File: config.mk
export PLATFORM = asap7
export DESIGN_NAME = my_div
export DESIGN_NICKNAME = d
export VERILOG_FILES = /design/src/rtl/my_div_pkg.sv /design/src/rtl/my_div_step.sv /design/src/rtl/my_div.sv
export SDC_FILE = /design/constraint.sdc
export NUM_CORES = 1
export LEC_CHECK = 0
export BUFFER_PORTS_ARGS = -buffer_cell BUFx4_ASAP7_75t_R
export CAP_MARGIN = 40
export CORE_ASPECT_RATIO = 1.1
export CORE_MARGIN = 0.5
export CORE_UTILIZATION = 60
export CORNER = BC
export CTS_CLUSTER_DIAMETER = 20
export DETAILED_ROUTE_END_ITERATION = 12
export PLACE_DENSITY = 0.83
export SLEW_MARGIN = 25
export SYNTH_ARGS = -nofsm -noshare
export SYNTH_HDL_FRONTEND = slang
export SYNTH_SLANG_ARGS = --single-unit
File: constraint.sdc
# times in ps, capacitances in fF
create_clock -name clk -period 380 [get_ports clk]
set_clock_uncertainty 20 [all_clocks]
set_input_delay 38 -clock clk [delete_from_list [all_inputs] [get_ports clk]]
set_output_delay 38 -clock clk [all_outputs]
set_load 1 [all_outputs]
File: src/rtl/my_div_pkg.sv
// Shared types and constants for the iterative restoring divider.
package my_div_pkg;

   localparam int unsigned DEFAULT_BITWIDTH = 32;
   localparam int unsigned DEFAULT_CNT_W    = $clog2(DEFAULT_BITWIDTH);

   typedef enum logic [1:0] {
      StIdle,
      StCalc,
      StFix,
      StDone
   } state_e;

endpackage

File: src/rtl/my_div_step.sv
// One combinational restoring-division step: shift in a bit, trial-subtract the divisor.
module my_div_step
   import my_div_pkg::*;
#(
   parameter int unsigned BITWIDTH = DEFAULT_BITWIDTH
) (
   // The partial remainder's MSB is always zero before a step, so only the low bits are taken
   input  logic [BITWIDTH-2:0] r,
   input  logic                bit_in,
   input  logic [BITWIDTH-1:0] d,
   output logic [BITWIDTH-1:0] r_next,
   output logic                q_bit
);

   logic [BITWIDTH-1:0] shifted;
   logic [BITWIDTH:0]   trial;

   assign shifted = {r, bit_in};
   assign trial   = {1'b0, shifted} - {1'b0, d};
   assign q_bit   = ~trial[BITWIDTH];
   assign r_next  = q_bit ? trial[BITWIDTH-1:0] : shifted;

endmodule

File: src/rtl/my_div.sv
// Iterative restoring divider, one quotient bit per clock with start/done handshake.
// Define MY_DIV_SIGNED_EN for two's-complement operation (adds the FIX state).
module my_div
   import my_div_pkg::*;
#(
   parameter int unsigned BITWIDTH = DEFAULT_BITWIDTH
) (
   input  logic                clk,
   input  logic                rstn,
   input  logic                start,
   input  logic [BITWIDTH-1:0] ain,
   input  logic [BITWIDTH-1:0] bin,
   output logic [BITWIDTH-1:0] dout,
   output logic [BITWIDTH-1:0] rem,
   output logic                overflow,
   output logic                busy,
   output logic                done
);

   localparam int unsigned CW = $clog2(BITWIDTH);

   state_e              state_q, state_d;
   logic [CW-1:0]       cnt_q, cnt_d;
   logic [BITWIDTH-1:0] q_q, q_d, r_q, r_d, d_q, d_d;
   logic [BITWIDTH-1:0] dout_q, dout_d, rem_q, rem_d;
   logic                ovf_q, ovf_d, overflow_q, overflow_d;
   logic                busy_q, busy_d, done_q, done_d;

   logic [BITWIDTH-1:0] a_op, b_op, r_step;
   logic                q_bit, min_ovf;

`ifdef MY_DIV_SIGNED_EN
   logic qneg_q, qneg_d, rneg_q, rneg_d;

   assign a_op    = ain[BITWIDTH-1] ? -ain : ain;
   assign b_op    = bin[BITWIDTH-1] ? -bin : bin;
   assign min_ovf = (ain == {1'b1, {(BITWIDTH-1){1'b0}}}) && (bin == '1);
`else
   assign a_op    = ain;
   assign b_op    = bin;
   assign min_ovf = 1'b0;
`endif

   my_div_step #(
      .BITWIDTH (BITWIDTH)
   ) u_step (
      .r      (r_q[BITWIDTH-2:0]),
      .bit_in (q_q[BITWIDTH-1]),
      .d      (d_q),
      .r_next (r_step),
      .q_bit  (q_bit)
   );

   always_comb begin
      state_d    = state_q;
      cnt_d      = cnt_q;
      q_d        = q_q;
      r_d        = r_q;
      d_d        = d_q;
      ovf_d      = ovf_q;
      dout_d     = dout_q;
      rem_d      = rem_q;
      overflow_d = overflow_q;
      busy_d     = busy_q;
      done_d     = 1'b0;
`ifdef MY_DIV_SIGNED_EN
      qneg_d     = qneg_q;
      rneg_d     = rneg_q;
`endif
      // busy drops together with done; a start accepted on that edge re-raises it below
      if (done_q) begin
         busy_d = 1'b0;
      end

      unique case (state_q)
         StIdle: begin
            if (start) begin
               busy_d = 1'b1;
               if (bin == '0) begin
                  q_d     = '1;
                  r_d     = ain;
                  ovf_d   = 1'b1;
                  state_d = StDone;
               end else begin
                  q_d     = a_op;
                  d_d     = b_op;
                  r_d     = '0;
                  cnt_d   = CW'(BITWIDTH - 1);
                  ovf_d   = min_ovf;
                  state_d = StCalc;
`ifdef MY_DIV_SIGNED_EN
                  qneg_d  = ain[BITWIDTH-1] ^ bin[BITWIDTH-1];
                  rneg_d  = ain[BITWIDTH-1];
`endif
               end
            end
         end
         StCalc: begin
            q_d   = {q_q[BITWIDTH-2:0], q_bit};
            r_d   = r_step;
            cnt_d = cnt_q - CW'(1);
            if (cnt_q == '0) begin
`ifdef MY_DIV_SIGNED_EN
               state_d = StFix;
`else
               state_d = StDone;
`endif
            end
         end
`ifdef MY_DIV_SIGNED_EN
         StFix: begin
            if (qneg_q) q_d = -q_q;
            if (rneg_q) r_d = -r_q;
            state_d = StDone;
         end
`endif
         StDone: begin
            dout_d     = q_q;
            rem_d      = r_q;
            overflow_d = ovf_q;
            done_d     = 1'b1;
            state_d    = StIdle;
         end
         default: state_d = StIdle;
      endcase
   end

   always_ff @(posedge clk or negedge rstn) begin
      if (!rstn) begin
         state_q    <= StIdle;
         cnt_q      <= '0;
         q_q        <= '0;
         r_q        <= '0;
         d_q        <= '0;
         ovf_q      <= 1'b0;
         dout_q     <= '0;
         rem_q      <= '0;
         overflow_q <= 1'b0;
         busy_q     <= 1'b0;
         done_q     <= 1'b0;
`ifdef MY_DIV_SIGNED_EN
         qneg_q     <= 1'b0;
         rneg_q     <= 1'b0;
`endif
      end else begin
         state_q    <= state_d;
         cnt_q      <= cnt_d;
         q_q        <= q_d;
         r_q        <= r_d;
         d_q        <= d_d;
         ovf_q      <= ovf_d;
         dout_q     <= dout_d;
         rem_q      <= rem_d;
         overflow_q <= overflow_d;
         busy_q     <= busy_d;
         done_q     <= done_d;
`ifdef MY_DIV_SIGNED_EN
         qneg_q     <= qneg_d;
         rneg_q     <= rneg_d;
`endif
      end
   end

   assign dout     = dout_q;
   assign rem      = rem_q;
   assign overflow = overflow_q;
   assign busy     = busy_q;
   assign done     = done_q;

endmodule

# ---- After elaboration in Yosys (flattened, before gate mapping)
# Cells that the tools add are included.
dict set report totals {
  latch_bits 0
  out_inout_bits 67
  reg_bits 171
  romBits 0
  ramBits 0
  n_memories 0
  in_bits 67
}
dict set report classes {
  reduce_logical 9
  order_cmp 0
  mul 0
  n_shift 0
  eq_ne 5
  mux 19
  n_bitwise 2
  n_div 0
  n_addsub 2
}
# operator count
set ops {}
lappend ops {{$mux 32} 5}
lappend ops {{$pmux 32 s2} 2}
lappend ops {{$sub 32x32->33} 1}
lappend ops {{$logic_not 32->1} 1}
lappend ops {{$mux 5} 2}
lappend ops {{$pmux 5 s2} 1}
lappend ops {{$mux 2} 3}
lappend ops {{$ne 2x2->1 const B} 3}
lappend ops {{$reduce_and 2->1} 3}
lappend ops {{$reduce_and 3->1} 2}
lappend ops {{$logic_not 5->1} 1}
lappend ops {{$mux 1} 5}
lappend ops {{$sub 5x1->5 const B} 1}
lappend ops {{$pmux 2 s2} 1}
lappend ops {{$eq 2x1->1 const B} 1}
lappend ops {{$eq 2x2->1 const B} 1}
lappend ops {{$logic_not 2->1} 1}
lappend ops {{$not 1->1} 2}
lappend ops {{$reduce_bool 2->1} 1}

# ---- Logic depth before layout (Yosys ltp)
dict set report logic_depth {
  depth_word 4
  ltp_mapped 13
  depth_no_buf 11
}

# ---- By module
# A second synthesis with hierarchy kept.
dict set report hier_totals {
  cells_unflattened 1236
  hier_area_um2 163.660
}
# module area_per_inst_um2 n_inst cells_each
set modules_own_cells {}
lappend modules_own_cells {my_div 119.818 1 836}
lappend modules_own_cells {my_div_step 43.842 1 400}

# ---- Worst setup path before layout
# No wires, ideal clock.
dict set report synth_path {
  kind {register to register}
  from {reg d_q[0]}
  to {reg r_q[12]}
  path_slack_ps 53.8
  stages_incl_launch_ff 14
  required_time_ps 345.3
  setup_ps 14.7
  arrival_ps 291.5
  n_path_buf 2
  synth_period_minus_slack_ps 326.2
  path_cell_list {DFFASRHQNx1 > INVx1 > AND2x2 > FAx1 > MAJx2 > OA211x2 > OA21x2 > OR3x2 > AO21x1 > BUFx6f > BUFx3 > AOI211x1 > OR3x1 > OA21x2}
}
dict set report synth_via {
  elab_chain_len 3
}
# item line_no
set synth_lines {}
lappend synth_lines {{start, declared} my_div.sv:24} ;# logic [BITWIDTH-1:0] q_q, q_d, r_q, r_d, d_q, d_d;
lappend synth_lines {{start signal, assigned} my_div.sv:134} ;# d_q <= '0;
lappend synth_lines {{start signal, assigned} my_div.sv:150} ;# d_q <= d_d;
lappend synth_lines {{$sub 32x32->33} my_div_step.sv:19} ;# assign trial = {1'b0, shifted} - {1'b0, d};
lappend synth_lines {{$mux 32} my_div_step.sv:21} ;# assign r_next = q_bit ? trial[BITWIDTH-1:0] : shifted;
lappend synth_lines {{$pmux 32 s2} my_div.sv:75} ;# unique case (state_q)
lappend synth_lines {{end signal, assigned} my_div.sv:149} ;# r_q <= r_d;
lappend synth_lines {{end, declared} my_div.sv:24}
# Every way passes these cells.
# A chain may end at the register's enable or synchronous reset.

# ---- Worst setup path in the final report
dict set report layout_path {
  from {reg d_q[0]}
  to {reg r_q[13]}
}
# Same word-level chain as after synthesis.

==> flow_summary_export.csv <==
group,metric,value,unit
run_status,outcome,"complete, no violations",
clock_tree,cts_setup_buffers,0,
layout,final_core_util,0.749,
layout,synthToLayoutAreaGrowth,22.7,%
sta,setup_ws,21.9,ps
grt,grt_pass1_wl,5760,um
detailed_routing,vias_per_cell,7.45,
sta,setup_violations,0,
sta,hold_viol,0,
die,dieHeight,18.2,um
synthesis,synth_xor_area_frac,0.0620,
clock_tree,cts_tree,"done",
clock_tree,cts_buffer_depth,2,
sta,finalMaxSlewViolations,0,
synthesis,synthArstFlopShare,1.00,
power_and_ir_drop,switching_share,0.380,
detailed_routing,routed-via-count,12800,
critical_path,crit_path_frequent_cell,"AND2x2",
critical_path,critPathKind,"reg2reg",
sta,rsz0062_at_grt,"no",
detailed_routing,drtAntennaViolNets,0,
placed_design,dp_hpwl,2700,um
detailed_routing,dr_wl_m4,526,um
synthesis,ys.flop_type,"DFFASRHQNx1",
layout,num-nets-final,1647,
synthesis,synth_compound_area_frac,0.257,
grt,overflow,0,
detailed_routing,first_iter_violations,465,
power_and_ir_drop,pwr-share-clk,0.100,
synthesis,seq_area_frac_synth,0.400,
synthesis,yosys.cell_types.count,42,
worst_hold_path,hp-class,"in2reg",
grt,grt_usage,0.150,
synthesis,avgSynthCellArea,0.138,sq um
clock_tree,cts.repair.resized,0,
power_and_ir_drop,p_leak,108,nW
sta,layout_min_cycle_time,358,ps
sta,slew_headroom,0.582,
detailed_routing,wl_m2,1240,um
critical_path,crit_path_max_fanout,36,
power_and_ir_drop,p_comb_frac,0.634,
grt,first_global_vias,11200,
critical_path,cp-start-kind,"flop",
die,core,265,sq um
critical_path,cpMaxStageDelayCell,"DFFASRHQNx1",
placed_design,portBuffers,133,
synthesis,synth-simple-area-share,0.195,
detailed_routing,drc_errors,0,
synthesis,ys_warn_count,1,
synthesis,syn_area,162,sq um
critical_path,cp.required,411,ps
die,fp.dieArea,304,sq um
die,io_pins,134,
layout,diodes,0,
power_and_ir_drop,vdd_ir_drop_max,12200,uV
sta,worst_pin_slew,134,ps
placed_design,post-place-ws,30.2,ps
sta,fin_setup_tns,0,ps
clock_tree,clkSinkCount,171,
clock_tree,ctsHtreeMaxLevel,4,
synthesis,synth_comb_area_leader,"compound AO/OA/AOI/OAI gates",
power_and_ir_drop,power_density,29500,nW/um^2
power_and_ir_drop,power_frac_seq,0.265,
synthesis,synthAdderAreaFrac,0.0118,
detailed_routing,wire_per_inst,2.19,um
sta,fmax,2790,MHz
synthesis,synth-seq-cells,171,
critical_path,crit_path_end_kind,"flop",
power_and_ir_drop,p_int,0.00363,W
clock_tree,clock_latency,65,ps
critical_path,slowest_delay,51,ps
sta,period_share,0.942,
critical_path,arrival,389,ps
layout,n_fill_cell,1281,
detailed_routing,wl,3760,um
die,rows,63,
clock_tree,numCtsBuffers,17,
die,fp.dieW,16.7,um
power_and_ir_drop,p_switching,0.00223,W
die,start_util,0.610,
placed_design,globalplace.congestion,0.607,
layout,drive_gt1_frac,0.407,
clock_tree,hold_buffers,131,
critical_path,critical_path.cell_chain,"INVx1 -> AND2x2 -> FAx1 -> MAJx2 -> OA211x2 -> OA21x2 -> OR3x2 -> AO21x1 -> BUFx6f -> AND2x2 -> XNOR2x2 -> AO221x1",
detailed_routing,dr_wl_m3,1900,um
clock_tree,cts.clk_slew.worst_paths,14,ps
run,cap_violations,0,
synthesis,postSynthCellCount,1177,
detailed_routing,first_pass_iters,4,
grt,grt_max_degree,65,
clock_tree,root_buffer,"BUFx4",
[synth_stat cells (3+ instances only)]
library cell / number / area [sq um]
XOR2x2: 9 / 1.44
AO221x1: 15 / 2.19
NAND2x1: 94 / 8.22
OA21x2: 114 / 11.6
DFFASRHQNx1: 171 / 64.8
XNOR2x2: 46 / 7.38
OR3x1: 52 / 4.55
MAJx2: 13 / 1.71
BUFx6f: 5 / 0.729
AO211x2: 3 / 0.700
AO21x1: 108 / 9.45
OA22x2: 3 / 0.437
AND4x1: 22 / 2.25
XNOR2x1: 7 / 1.22
OAI21x1: 6 / 0.700
BUFx2: 61 / 4.45
OR2x2: 15 / 1.31
AOI21x1: 6 / 0.700
AND2x2: 61 / 5.34
OR4x1: 11 / 1.12
BUFx3: 4 / 0.350
AOI211x1: 14 / 2.45
NOR3x1: 7 / 1.12
INVx1: 139 / 6.08
AND3x1: 33 / 2.89
AO22x1: 14 / 1.84
AO32x1: 11 / 1.28
NOR2x1: 44 / 3.85
OA211x2: 54 / 6.30
OA31x2: 6 / 1.31
OR5x1: 5 / 0.583
AOI22x1: 11 / 1.60
[metal layers]
layer	track usage	share of wire
M4	0.0386	0.14
M5	0.0364	0.026
M7	0	0.00027
M2	0.353	0.33
M6	0	0.00080
M3	0.307	0.50
[cell usage in the layout, fill, tap and decap left out, types with 5 or more instances in the layout]
cell type and count:
AND2x2 61, AND3x1 33, AND4x1 22, AO21x1 108
AO221x1 15, AO22x1 14, AO32x1 11, AOI211x1 14
AOI21x1 6, AOI22x1 11, BUFx10 16, BUFx2 133
BUFx3 7, BUFx4 134, BUFx6f 9, DFFASRHQNx1 171
INVx1 139, MAJx2 13, NAND2x1 94, NOR2x1 42
NOR3x1 7, OA211x2 54, OA21x2 114, OA31x2 6
OAI21x1 6, OR2x2 15, OR3x1 52, OR4x1 11
OR5x1 5, TIEHIx1 171, XNOR2x1 7, XNOR2x2 46
XOR2x2 9
[flip-flops by register name, summed over array words and instances, names as in the netlist, 2 cells and up]
register / flops
q_q: 32
cnt_q: 5
r_q: 32
d_q: 32
state_q: 2
dout: 32
rem: 32
[final cells by class]
class / count / area [sq um] / share of cell area
Multi-Input combinational cell: 793 / 85.2 / 0.429
Sequential cell: 171 / 64.8 / 0.326
Timing Repair Buffer: 285 / 26.2 / 0.132
Tie cell: 171 / 7.48 / 0.0376
Inverter: 140 / 6.14 / 0.0309
Clock buffer: 20 / 3.95 / 0.0199
Tap cell: 126 / 3.67 / 0.0185
Clock inverter: 11 / 1.43 / 0.00718
[critical path, delay by kind of cell (launching register included)]
kind                       cells  cell delay, ps
buffers and inverters          2              33
and+or+nand+nor                3              76
DFF                            1              51
adders and majority gates      2              46
xor gates and xnor gates       1              20
AOI/OAI and AO/OA              4              88
[cells by family after synthesis]
logic type / count (synthesis)
buffers and inverters: 212
adders and majority gates: 14
AOI/OAI and AO/OA: 370
and+or+nand+nor: 347
other: 1
xor gates and xnor gates: 62
DFF: 171
[final timing paths]
| path | end | slack [ps] | cells past startpoint | from |
|---|---|---|---|---|
| setup / recovery | r_q[13] | 22 | 12 | d_q[0] |
| hold / removal | r_q[19] | 3 | 4 | ain[19] |
| setup reg to reg | r_q[13] | 22 | 12 | d_q[0] |
| hold reg to reg | ovf_q | 22 | 1 | ovf_q |
| max in group asynchronous | d_q[22] | 273 | 6 | rstn |
| min in group asynchronous | d_q[23] | 9 | 5 | rstn |
[power by group through the flow]
| stage | logic, W | registers (W) | clock network, W |
|---|---|---|---|
| floorplan | 0.00321 | 0.00145 | 0 |
| global placement | 0.00353 | 0.00156 | 0 |
| detailed placement | 0.00357 | 0.00156 | 0 |
| CTS | 0.00368 | 0.00155 | 0.000589 |
| global route | 0.00384 | 0.00157 | 0.000610 |
| finish | 0.00372 | 0.00156 | 0.000588 |
[per-stage QoR]
| step | power [W] | std cells | area, sq um | hold slack, ps |
|---|---|---|---|---|
| final | 0.00586 | 1717 | 199 | 2.86 |
| after global routing | 0.00602 | 1717 | 199 | 0.256 |
| after CTS | 0.00582 | 1713 | 198 | 0.299 |
| after detailed placement | 0.00513 | 1551 | 183 | 21.5 |
| after global placement | 0.00509 | 1550 | 183 | 21.1 |
| after floorplan | 0.00466 | 1347 | 169 | 1.10 |
Note: power is estimated with default switching activity, not from simulation.
